[src/rtl/apb3_fabric_pkg.sv]
// apb3_fabric_pkg: shared types and constants for the APB3 fabric.
//   - state_e         : transfer state machine encoding
//   - NSLOTS          : number of requester slots (16)
//   - SLOT_IDX_W      : width of the slot-index field decoded from PADDR
//   - SLOT_EN_DEFAULT : default populated-slot mask (slots 1..5)
//   - slot_onehot()   : slot index to one-hot select vector
package apb3_fabric_pkg;

   localparam int unsigned NSLOTS     = 16;
   localparam int unsigned SLOT_IDX_W = 4;

   localparam logic [NSLOTS-1:0] SLOT_EN_DEFAULT = 16'h003E;

   typedef enum logic [1:0] {
      IDLE,
      SETUP,
      ACCESS,
      RESP
   } state_e;

   function automatic logic [NSLOTS-1:0] slot_onehot(input logic [SLOT_IDX_W-1:0] idx);
      logic [NSLOTS-1:0] oh;
      oh      = '0;
      oh[idx] = 1'b1;
      return oh;
   endfunction

endpackage

[src/rtl/apb3_fabric_wdog.sv]
// apb3_fabric_wdog: access-phase watchdog for apb3_fabric.
// Only instantiated when APB3_FABRIC_TIMEOUT_EN is defined.
// Ports:
//   clk    in  clock, rising edge
//   rst    in  synchronous active-high reset
//   clr    in  clear the count (asserted while the fabric is in SETUP)
//   run    in  count this cycle (ACCESS without the selected slot's ready)
//   expire out this waiting cycle is the TIMEOUT_CYC-th one; abort now
module apb3_fabric_wdog #(
   parameter int unsigned TIMEOUT_CYC = 255
) (
   input  logic clk,
   input  logic rst,
   input  logic clr,
   input  logic run,
   output logic expire
);

   localparam logic [15:0] LIMIT = 16'(TIMEOUT_CYC - 1);

   logic [15:0] cnt_q, cnt_d;

   always_comb begin
      cnt_d = cnt_q;
      if (clr) begin
         cnt_d = '0;
      end else if (run) begin
         cnt_d = cnt_q + 16'd1;
      end
   end

   always_ff @(posedge clk) begin
      if (rst) begin
         cnt_q <= '0;
      end else begin
         cnt_q <= cnt_d;
      end
   end

   // cnt_q holds the waiting cycles already elapsed, so the current cycle is
   // number cnt_q+1; a ready in this same cycle masks run and wins.
   assign expire = run && (cnt_q == LIMIT);

endmodule

[src/rtl/apb3_fabric.sv]
// apb3_fabric: registered APB3 interconnect, one completer port to 16
// requester slots. Slot index = PADDR[DEC_LSB+3:DEC_LSB]. Every transfer is
// re-timed through IDLE -> SETUP -> ACCESS -> RESP; disabled slots get an
// immediate error response.
// Optional feature: define APB3_FABRIC_TIMEOUT_EN to add an access-phase
// watchdog (TIMEOUT_CYC cycles) that aborts with PSLVERR=1.
// Ports:
//   PCLK, PRESET                clock, synchronous active-high reset
//   PSEL, PENABLE, PWRITE       master-side controls
//   PADDR, PWDATA               master address / write data
//   PRDATA, PREADY, PSLVERR     registered response to the master
//   PSELS                       one-hot slot selects
//   PENABLES, PWRITES           slave-side controls
//   PADDRS, PWDATAS             latched address / write data
//   PRDATAS                     slot n read data at [n*DATA_W +: DATA_W]
//   PREADYS, PSLVERRS           per-slot ready / error
import apb3_fabric_pkg::*;

module apb3_fabric #(
   parameter int unsigned       DATA_W      = 32,
   parameter int unsigned       ADDR_W      = 32,
   parameter int unsigned       DEC_LSB     = 12,
   parameter logic [NSLOTS-1:0] SLOT_EN     = SLOT_EN_DEFAULT,
   parameter int unsigned       TIMEOUT_CYC = 255
) (
   input  logic                     PCLK,
   input  logic                     PRESET,
   input  logic                     PSEL,
   input  logic                     PENABLE,
   input  logic                     PWRITE,
   input  logic [ADDR_W-1:0]        PADDR,
   input  logic [DATA_W-1:0]        PWDATA,
   output logic [DATA_W-1:0]        PRDATA,
   output logic                     PREADY,
   output logic                     PSLVERR,
   output logic [NSLOTS-1:0]        PSELS,
   output logic                     PENABLES,
   output logic                     PWRITES,
   output logic [ADDR_W-1:0]        PADDRS,
   output logic [DATA_W-1:0]        PWDATAS,
   input  logic [NSLOTS*DATA_W-1:0] PRDATAS,
   input  logic [NSLOTS-1:0]        PREADYS,
   input  logic [NSLOTS-1:0]        PSLVERRS
);

   state_e                  state_q, state_d;
   logic [ADDR_W-1:0]       addr_q, addr_d;
   logic [DATA_W-1:0]       wdata_q, wdata_d;
   logic                    write_q, write_d;
   logic [SLOT_IDX_W-1:0]   slot_q, slot_d;
   logic [DATA_W-1:0]       rdata_q, rdata_d;
   logic                    err_q, err_d;

   logic [SLOT_IDX_W-1:0]   req_slot;
   logic                    sel_ready;
   logic                    sel_err;
   logic [DATA_W-1:0]       sel_rdata;
   logic                    timeout;

   assign req_slot  = PADDR[DEC_LSB +: SLOT_IDX_W];
   assign sel_ready = PREADYS[slot_q];
   assign sel_err   = PSLVERRS[slot_q];
   assign sel_rdata = PRDATAS[32'(slot_q) * DATA_W +: DATA_W];

   // PENABLE carries no information here: a transfer starts on PSEL alone.
   logic unused_inputs;

`ifdef APB3_FABRIC_TIMEOUT_EN
   apb3_fabric_wdog #(
      .TIMEOUT_CYC (TIMEOUT_CYC)
   ) u_wdog (
      .clk    (PCLK),
      .rst    (PRESET),
      .clr    (state_q == SETUP),
      .run    ((state_q == ACCESS) && !sel_ready),
      .expire (timeout)
   );
   assign unused_inputs = PENABLE;
`else
   assign timeout       = 1'b0;
   assign unused_inputs = PENABLE ^ (TIMEOUT_CYC != 0);
`endif

   always_comb begin
      state_d = state_q;
      addr_d  = addr_q;
      wdata_d = wdata_q;
      write_d = write_q;
      slot_d  = slot_q;
      rdata_d = '0;
      err_d   = 1'b0;

      unique case (state_q)
         IDLE: begin
            if (PSEL) begin
               addr_d  = PADDR;
               wdata_d = PWDATA;
               write_d = PWRITE;
               slot_d  = req_slot;
               if (SLOT_EN[req_slot]) begin
                  state_d = SETUP;
               end else begin
                  state_d = RESP;
                  err_d   = 1'b1;
               end
            end
         end
         SETUP: begin
            state_d = ACCESS;
         end
         ACCESS: begin
            if (sel_ready) begin
               state_d = RESP;
               rdata_d = write_q ? '0 : sel_rdata;
               err_d   = sel_err;
            end else if (timeout) begin
               state_d = RESP;
               err_d   = 1'b1;
            end
         end
         RESP: begin
            state_d = IDLE;
         end
         default: begin
            state_d = IDLE;
         end
      endcase
   end

   // rdata_q/err_q are only loaded on the edge entering RESP and cleared on
   // every other edge, so PRDATA/PSLVERR are zero outside RESP.
   always_ff @(posedge PCLK) begin
      if (PRESET) begin
         state_q <= IDLE;
         addr_q  <= '0;
         wdata_q <= '0;
         write_q <= 1'b0;
         slot_q  <= '0;
         rdata_q <= '0;
         err_q   <= 1'b0;
      end else begin
         state_q <= state_d;
         addr_q  <= addr_d;
         wdata_q <= wdata_d;
         write_q <= write_d;
         slot_q  <= slot_d;
         rdata_q <= rdata_d;
         err_q   <= err_d;
      end
   end

   assign PSELS    = ((state_q == SETUP) || (state_q == ACCESS)) ? slot_onehot(slot_q) : '0;
   assign PENABLES = (state_q == ACCESS);
   assign PWRITES  = write_q;
   assign PADDRS   = addr_q;
   assign PWDATAS  = wdata_q;
   assign PRDATA   = rdata_q;
   assign PSLVERR  = err_q;
   assign PREADY   = (state_q == RESP);

endmodule

[config.mk]
export PLATFORM = asap7
export DESIGN_NAME = apb3_fabric
export DESIGN_NICKNAME = d
export VERILOG_FILES = /design/src/rtl/apb3_fabric_pkg.sv /design/src/rtl/apb3_fabric_wdog.sv /design/src/rtl/apb3_fabric.sv
export SDC_FILE = /design/constraint.sdc
export NUM_CORES = 1
export LEC_CHECK = 0
export BUFFER_PORTS_ARGS = -buffer_cell BUFx2_ASAP7_75t_R
export CAP_MARGIN = 20
export CORE_AREA = 2.5 2.5 22.6 22.8
export CORNER = TC
export DETAILED_ROUTE_END_ITERATION = 10
export DIE_AREA = 0 0 25.1 25.3
export PLACE_DENSITY = 0.81
export SLEW_MARGIN = 20
export SYNTH_ARGS = -nofsm -noshare
export SYNTH_HDL_FRONTEND = slang
export SYNTH_SLANG_ARGS = --single-unit
[constraint.sdc]
# times in ps, capacitances in fF
create_clock -name PCLK -period 375 [get_ports PCLK]
set_input_delay 75 -clock PCLK [delete_from_list [all_inputs] [get_ports PCLK]]
set_output_delay 75 -clock PCLK [all_outputs]
set_load 2 [all_outputs]
==> results of run 1 <==
worst reg2reg max path, delay by kind of cell, from the launching register on:
kind / cells / stage delay [ps]
AND/OR/NAND/NOR: 1 / 30
buffers and inverters: 2 / 88
AO/OA/AOI/OAI: 3 / 153
flip-flops: 1 / 83
how the worst min path moves through the flow:
| stage | slack, ps | depth (start not counted) | from | end |
|---|---|---|---|---|
| floorplan | 70 | 1 | state_q[1] | state_q[0] |
| global placement | 74 | 1 | state_q[1] | state_q[0] |
| detailed placement | 75 | 1 | state_q[1] | state_q[0] |
| CTS | 2 | 2 | PRESET | state_q[1] |
| global route | 0.5 | 2 | PRESET | state_q[1] |
| finish | 6 | 2 | PRESET | state_q[1] |
through the flow:
| stage | instances | cell area (µm²) | setup TNS, ps | util, % |
|---|---|---|---|---|
| 2_1_floorplan | 1573 | 153 | 0 | - |
| 3_3_place_gp | 2331 | 201 | 0 | 50.2 |
| 3_5_place_dp | 2331 | 201 | 0 | 50.2 |
| 4_1_cts | 2350 | 204 | 0 | 51.0 |
| 5_1_grt | 2354 | 205 | -1.06 | 51.1 |
| 6_report | 2354 | 205 | 0 | 51.1 |
cells in the final DEF, fill, tap and decap left out, types with 2 or more instances in the layout:
master and instances:
BUFx4 9, BUFx2 727, INVx2 3, AOI21x1 34, INVx6 2, AOI211x1 2
INVx1 366, CKINVDCx6p67 2, NAND2x1 276, OR4x1 5, BUFx3 22, DFFHQNx3 2
AO21x1 138, OR3x1 132, OA211x2 333, AND2x2 18, BUFx6f 12, AND3x1 9
DFFHQNx1 95, OAI22x1 2, DFFHQNx2 3
registers in the layout, summed over array words and instances, names as in the netlist:
signal / cells
PADDRS: 32
PRDATA: 32
PSLVERR: 1
PWDATAS: 32
PWRITES: 1
state_q: 2
power breakdown:
group	total, mW	internal (mW)	switching, mW
registers	0.370	0.359	0.0112
logic	0.763	0.399	0.364
clock network	0.196	0.0598	0.136
total	1.33	0.818	0.511
per-layer routing:
layer / vias up / track usage [%] / wire (µm) / share of wire, %
M3: 1666 / 21.0 / 2790 / 38
M2: 8139 / 21.6 / 2040 / 28
M7: - / 0 / 0 / 0
M6: 0 / 0 / 4 / 0.055
M5: 8 / 11.3 / 1070 / 15
M1: 6461 / - / - / -
M4: 475 / 11.5 / 1390 / 19
timing repair:
item,CTS,global route
gates resized for setup,1,9
gates cloned,0,0
setup endpoints to repair,15,18
pin swaps,0,1
setup buffers,3,4
final cells by class:
cell class              count  share of cell area, %
flip-flops and latches    100                   14.3
well taps                 148                   2.11
clock inverters             7                  0.848
inverters                 370                   7.95
repair buffers            764                   28.0
clock buffers               9                  0.449
multi-input cells         956                   46.4
cell families after synthesis:
family	synth area share (%)
xor gates and xnor gates	0.105
DFF	19.1
and+or+nand+nor	25.5
buffers and inverters	18.9
AOI/OAI and AO/OA	36.4
==> results.json, run 1 <==
{
  "skew_ps": 7.36,
  "powerDensity_nw_per_um2": 6500,
  "rsz0062_at_grt": "yes",
  "h-tree-depth": 3,
  "clock_path_buffers": 2,
  "async_reset_ff_share_pct": 0,
  "crit_buf_inv": 2,
  "rr_startpoint": "PADDRS[13]",
  "p_total_mw": 1.33,
  "portBuffers": 727,
  "netlist_top_cells_area": "OA211x2 (25%), DFFHQNx1 (19%), NAND2x1 (16%)",
  "cts_hold_buf": 0,
  "drt_iter0_drc": 593,
  "yosysMostFrequentCell": "INVx1",
  "crit_cells": 6,
  "initial_core_util_pct": 38.2,
  "core_region_area_um2": 400,
  "drive_gt1_share_pct": 51.9,
  "worstPathCellList": "BUFx6f, BUFx12f, OA211x2, OR3x1, AO21x1, AOI21x1",
  "hold_class": "input port to flip-flop",
  "vias": 16700,
  "reg2reg_slack_ps": 7,
  "fmax_mhz": 2720,
  "required_ps": 435,
  "rows": 74,
  "hpwlAfterDp_um": 6220,
  "multi_input_area_um2": 94.9,
  "max_slew_margin_pct": 41.3,
  "area_delta_synth_final_pct": 34.0,
  "p_leak_nw": 174,
  "synth_fp_nets": 2186,
  "max-cap-violations": 0,
  "synth_largest_area_cell": "OA211x2",
  "cts_made_buffers": 9,
  "status": "finished, final reports clean",
  "ant_nets": 0,
  "netlist_area_um2": 153,
  "hold_viol": 0,
  "grt_pass1_vias": 15500,
  "cts_root_buf": "BUFx4",
  "clkTransAtPathRegs_ps": 39,
  "crit_family": "compound AO/OA/AOI/OAI gates",
  "irDropWorstVdd_mv": 3.70,
  "grt_max_degree": 100,
  "die-width_um": 25.1,
  "final_nets": 2814,
  "grt_pass1_wl_um": 9880,
  "yosys_warnings": 1,
  "clock_latency_ps": 75,
  "synth_flop_cell": "DFFHQNx1",
  "diodes": 0,
  "synth_cells": 1573,
  "place_congestion": 0.620,
  "critical_path_arrival_ps": 427,
  "pin_count": 729,
  "synth_seq_cells": 100,
  "die_h_um": 25.3,
  "seq_area_frac_synth_pct": 19.1,
  "wl_per_cell_um": 3.10,
  "cp_slowest_cell": "DFFHQNx3",
  "fillerInstances": 2100,
  "seqCellArea_um2": 29.3,
  "setup_violations": 0,
  "dpl_worst_slack_ps": 34.4,
  "final.setup.worst_slack_ps": 7.20,
  "critPathLaunch": "PADDRS[13]",
  "synthTopCellsByCount": "INVx1 (369), OA211x2 (333), NAND2x1 (276)",
  "avgSynthCellArea_um2": 0.0971,
  "drc_errors": 0,
  "cts.sinks": 100,
  "tritoncts": "done",
  "yosysUniqueCellTypes": 22,
  "max_slew.worst_pin.slew_ps": 188,
  "die-area_um2": 635,
  "r2r_cells": 6,
  "netlist.area_leader.share_pct": 25.4,
  "crit_path_end_kind": "flip-flop",
  "cp_max_fo": 99,
  "first_pass_iters": 4,
  "reg2reg_to": "PRDATA[3]",
  "viasPerCell": 7.12,
  "gr-total-overflow": 0,
  "grt.total_usage_pct": 13.0,
  "cp-start-kind": "flip-flop",
  "endpoint": "PRDATA[3]",
  "worst_hold_slack_ps": 5.89,
  "slew_violations": 0,
  "drt_wl_total_um": 7300,
  "fin_crit_sh_pct": 98.1,
  "critical_path_class": "flip-flop to flip-flop",
  "period_minus_slack_ps": 368,
  "critPathMaxStageDelay_ps": 83
}
No activity file was read; power rests on OpenSTA's default activity.
==> run 2, diff against run 1 <==
--- a/config.mk
+++ b/config.mk
@@ -7,11 +7,11 @@
 export LEC_CHECK = 0
 export BUFFER_PORTS_ARGS = -buffer_cell BUFx2_ASAP7_75t_R
 export CAP_MARGIN = 20
-export CORE_AREA = 2.5 2.5 22.6 22.8
+export CORE_AREA = 1.2 1.2 23.8 24
 export CORNER = TC
 export DETAILED_ROUTE_END_ITERATION = 10
-export DIE_AREA = 0 0 25.1 25.3
-export PLACE_DENSITY = 0.81
+export DIE_AREA = 0 0 25 25.2
+export PLACE_DENSITY = 0.69
 export SLEW_MARGIN = 20
 export SYNTH_ARGS = -nofsm -noshare
 export SYNTH_HDL_FRONTEND = slang
==> results.json, run 2 (synthesis results as in run 1) <==
{
  "die_h_um": 25.2,
  "wl_m3_um": 2660,
  "vias": 16400,
  "grt_pass1_wl_um": 8720,
  "layout_common_cells": "BUFx2 (729), INVx1 (366), OA211x2 (333)",
  "critical_path_arrival_ps": 409,
  "status": "finished, final reports clean",
  "p_leak_nw": 175,
  "gr-total-overflow": 0,
  "irDropWorstVdd_mv": 2.33,
  "portBuffers": 727,
  "hold_class": "input port to flip-flop",
  "drive_gt1_share_pct": 51.7,
  "critPathMaxStageDelay_ps": 72,
  "setup_violations": 0,
  "clock_path_buffers": 2,
  "area_delta_synth_final_pct": 34.3,
  "tritoncts": "done",
  "cp_max_fo": 31,
  "cp-start-kind": "flip-flop",
  "required_ps": 418,
  "slew_violations": 0,
  "rsz0062_at_grt": "no",
  "powerDensity_nw_per_um2": 6720,
  "grt_max_degree": 89,
  "crit_path_end_kind": "flip-flop",
  "p_total_mw": 1.38,
  "die-width_um": 25,
  "wl_m2_um": 1840,
  "skew_ps": 5.53,
  "diodes": 0,
  "max-cap-violations": 0,
  "fin_crit_sh_pct": 97.6,
  "die-area_um2": 630,
  "cts.sinks": 100,
  "crit_buf_inv": 2,
  "cts_root_buf": "BUFx8",
  "fmax_mhz": 2730,
  "hold_viol": 0,
  "tns_ps": 0,
  "drt_iter0_drc": 446,
  "max_slew.worst_pin.slew_ps": 199,
  "viasPerCell": 6.93,
  "final_nets": 2809,
  "worstPathCellList": "BUFx12f, NAND2x1, OA211x2, OR3x1, AO21x1, AO21x2, BUFx6f, AOI21x1",
  "rows": 83,
  "final_common_cell": "BUFx2",
  "initial_core_util_pct": 30.3,
  "grt_pass1_vias": 15400,
  "cts.repair.resized": 1,
  "hpwlAfterDp_um": 5140,
  "ant_nets": 0,
  "pin_count": 729,
  "core_region_area_um2": 505,
  "cts_made_buffers": 9,
  "crit_family": "compound AO/OA/AOI/OAI gates",
  "critical_path_class": "flip-flop to flip-flop",
  "clkTransAtPathRegs_ps": 21,
  "cts_setup_buffers": 0,
  "place_congestion": 0.617,
  "h-tree-depth": 3,
  "drc_errors": 0,
  "first_pass_iters": 4,
  "dr_wl_m4_um": 1140,
  "final.setup.worst_slack_ps": 9.05,
  "cp_slowest_cell": "DFFHQNx3",
  "period_minus_slack_ps": 366,
  "cts_hold_buf": 0,
  "drt_wl_total_um": 6200,
  "dpl_worst_slack_ps": 40.8,
  "clock_latency_ps": 61,
  "wl_per_cell_um": 2.62,
  "max_slew_margin_pct": 37.8,
  "grt.total_usage_pct": 11.2
}
## run 2: changes by cell type in the layout (fill, tap and decap cells not counted), sizes merged
cell / before / now
CKINVDC: 4 / 2
INV: 373 / 372
BUF: 773 / 771
## run 2: where the power goes
part | total (mW) | internal (mW) | leakage, nW | switching [mW]
Clock | 0.249 | 0.122 | 3.60 | 0.128
Combinational | 0.756 | 0.398 | 148 | 0.359
Sequential | 0.373 | 0.361 | 22.6 | 0.0124
## run 2: stage by stage
stage | utilization [%] | hold slack [ps] | std cells | cell area, µm²
final | 40.6 | 26.4 | 2367 | 205
after global routing | 40.6 | 22.8 | 2367 | 205
after CTS | 40.6 | 24.0 | 2367 | 205
after detailed placement | 40.0 | 74.7 | 2351 | 202
after global placement | 40.0 | 73.7 | 2351 | 202
after floorplan | - | 69.7 | 1573 | 153
## run 2: worst paths after layout
kind / startpoint / to / slack (ps) / cells after the start
max: PADDRS[13] / PRDATA[18] / 9 / 8
max reg2reg: PADDRS[13] / PRDATA[18] / 9 / 8
min reg2reg: state_q[1] / state_q[0] / 72 / 1
min: PRESET / state_q[1] / 26 / 2
## run 2: area by class of cell
cell class | instances | area, µm²
Tap cell | 166 | 4.84
Inverter | 370 | 16.3
Fill cell | 2611 | 300
Clock buffer | 12 | 2.16
Sequential cell | 100 | 29.2
Timing Repair Buffer | 759 | 56.9
Multi-Input combinational cell | 956 | 94.8
Clock inverter | 4 | 0.889
## run 2: layer usage
layer | vias up | track usage (%)
M6 | 0 | 0
M7 | - | 0
M5 | 4 | 6.31
M3 | 1451 | 20.4
M1 | 6451 | -
M2 | 8105 | 20.4
M4 | 382 | 8.75
==> run 3, diff against run 2 <==
--- a/config.mk
+++ b/config.mk
@@ -11,6 +11,7 @@
 export CORNER = TC
 export DETAILED_ROUTE_END_ITERATION = 10
 export DIE_AREA = 0 0 25 25.2
+export GPL_TIMING_DRIVEN = 0
 export PLACE_DENSITY = 0.69
 export SLEW_MARGIN = 20
 export SYNTH_ARGS = -nofsm -noshare
==> results.json, run 3 (synthesis results as in run 1) <==
{
  "status": "finished, final reports clean",
  "h-tree-depth": 3,
  "period_minus_slack_ps": 364,
  "irDropWorstVdd_mv": 2.87,
  "cts.sinks": 100,
  "initial_core_util_pct": 30.3,
  "clkTransAtPathRegs_ps": 22,
  "critical_path_arrival_ps": 289,
  "postPlaceCellArea_um2": 211,
  "pin_count": 729,
  "drive_gt1_share_pct": 53.6,
  "cts_setup_buffers": 0,
  "diodes": 0,
  "clock_path_buffers": 2,
  "crit_path_end_kind": "output port",
  "portBuffers": 727,
  "hold_class": "input port to flip-flop",
  "numPlacedInstances": 2466,
  "rows": 83,
  "powerDensity_nw_per_um2": 6800,
  "required_ps": 300,
  "critical_path_class": "flip-flop to output port",
  "layout_common_cells": "BUFx2 (840), INVx1 (368), OA211x2 (333)",
  "grt_pass1_vias": 16900,
  "cts_made_buffers": 9,
  "tritoncts": "done",
  "place_congestion": 0.626,
  "max_slew_margin_pct": 75.2,
  "seqCellArea_um2": 29.2,
  "cts_root_buf": "BUFx8",
  "fmax_mhz": 2750,
  "hold_viol": 0,
  "grt.total_usage_pct": 13.3,
  "grt_max_degree": 29,
  "hpwlAfterDp_um": 6360,
  "die-width_um": 25,
  "gr-total-overflow": 0,
  "worst_hold_slack_ps": 26.0,
  "drc_errors": 0,
  "die_h_um": 25.2,
  "viasPerCell": 7.10,
  "skew_ps": 5.32,
  "final_nets": 2916,
  "p_leak_nw": 186,
  "wl_per_cell_um": 2.94,
  "drt_wl_total_um": 7280,
  "first_pass_iters": 4,
  "area_delta_synth_final_pct": 39.5,
  "setup_violations": 0,
  "fin_area_um2": 213,
  "vias": 17600,
  "finalNonFillerCells": 2474,
  "clock_latency_ps": 60,
  "multi_input_area_um2": 94.8,
  "ant_nets": 0,
  "drt_iter0_drc": 407,
  "cts_hold_buf": 0,
  "fillerInstances": 2716,
  "max_slew.worst_pin.slew_ps": 79.3,
  "cp-start-kind": "flip-flop",
  "cp_max_fo": 28,
  "max-cap-violations": 0,
  "core_region_area_um2": 505,
  "slew_violations": 0,
  "grt_pass1_wl_um": 10100,
  "final_common_cell": "BUFx2",
  "fin_crit_sh_pct": 97.1,
  "die-area_um2": 630
}
## run 3: changes by cell type in the layout (fill, tap and decap cells not counted), sizes merged
cell,previous run,this run
INV,372,374
BUF,771,877
CKINVDC,2,1
## run 3: routing by layer
| layer | wire length (µm) | vias to the layer above | GRT usage, % |
|---|---|---|---|
| M7 | 0 | - | 0 |
| M6 | 0 | 0 | 0 |
| M5 | 576 | 2 | 6.30 |
| M4 | 1260 | 399 | 8.42 |
| M3 | 3170 | 1804 | 25.2 |
| M2 | 2280 | 8698 | 25.6 |
| M1 | - | 6665 | - |
## run 3: area by class of cell
cell class / count / area share [%]
buffer: 139 / 5.66
clock buffer: 11 / 0.999
clock inverter: 5 / 0.363
inverter: 370 / 7.62
multi-input combinational: 956 / 44.5
sequential: 100 / 13.7
tap: 166 / 2.27
timing repair buffer: 727 / 24.9
## run 3: repair_timing
action | in CTS | in global routing
setup endpoints to repair | 17 | 14
hold endpoints to repair | 0 | 0
cloned | 0 | 0
pin swaps | 0 | 0
resized for setup | 7 | 3
## run 3: where the power goes
| part | switching [mW] | internal (mW) | total, mW |
|---|---|---|---|
| registers | 0.00982 | 0.360 | 0.370 |
| logic | 0.398 | 0.424 | 0.822 |
| clock network | 0.133 | 0.124 | 0.257 |
## run 3: worst max-delay path, cell delays in order (launching register included)
cell,delay (ps)
DFFHQNx1,56
BUFx6f,25
BUFx12f,23
BUFx6f,31
NOR2x1,29
AND2x2,28
BUFx2,21
## run 3: final timing paths
kind | start | endpoint | slack, ps | cells after the start
worst max-delay path | PADDRS[13] | PSELS[15] | 11 | 6
worst min-delay path | PRESET | state_q[1] | 26 | 2
worst max register to register | PADDRS[13] | PRDATA[31] | 17 | 9
worst min register to register | state_q[1] | state_q[0] | 76 | 1
## run 3: through the flow
stage / worst slack (ps) / power (mW) / TNS (ps) / utilization (%)
after global placement: -33.1 / 1.20 / -232 / 41.7
final: 10.9 / 1.45 / 0 / 42.2
after global routing: -0.102 / 1.50 / -0.102 / 42.2
after floorplan: 53.6 / 0.949 / 0 / -
after CTS: 2.62 / 1.45 / 0 / 42.2
after detailed placement: -32.1 / 1.21 / -224 / 41.7
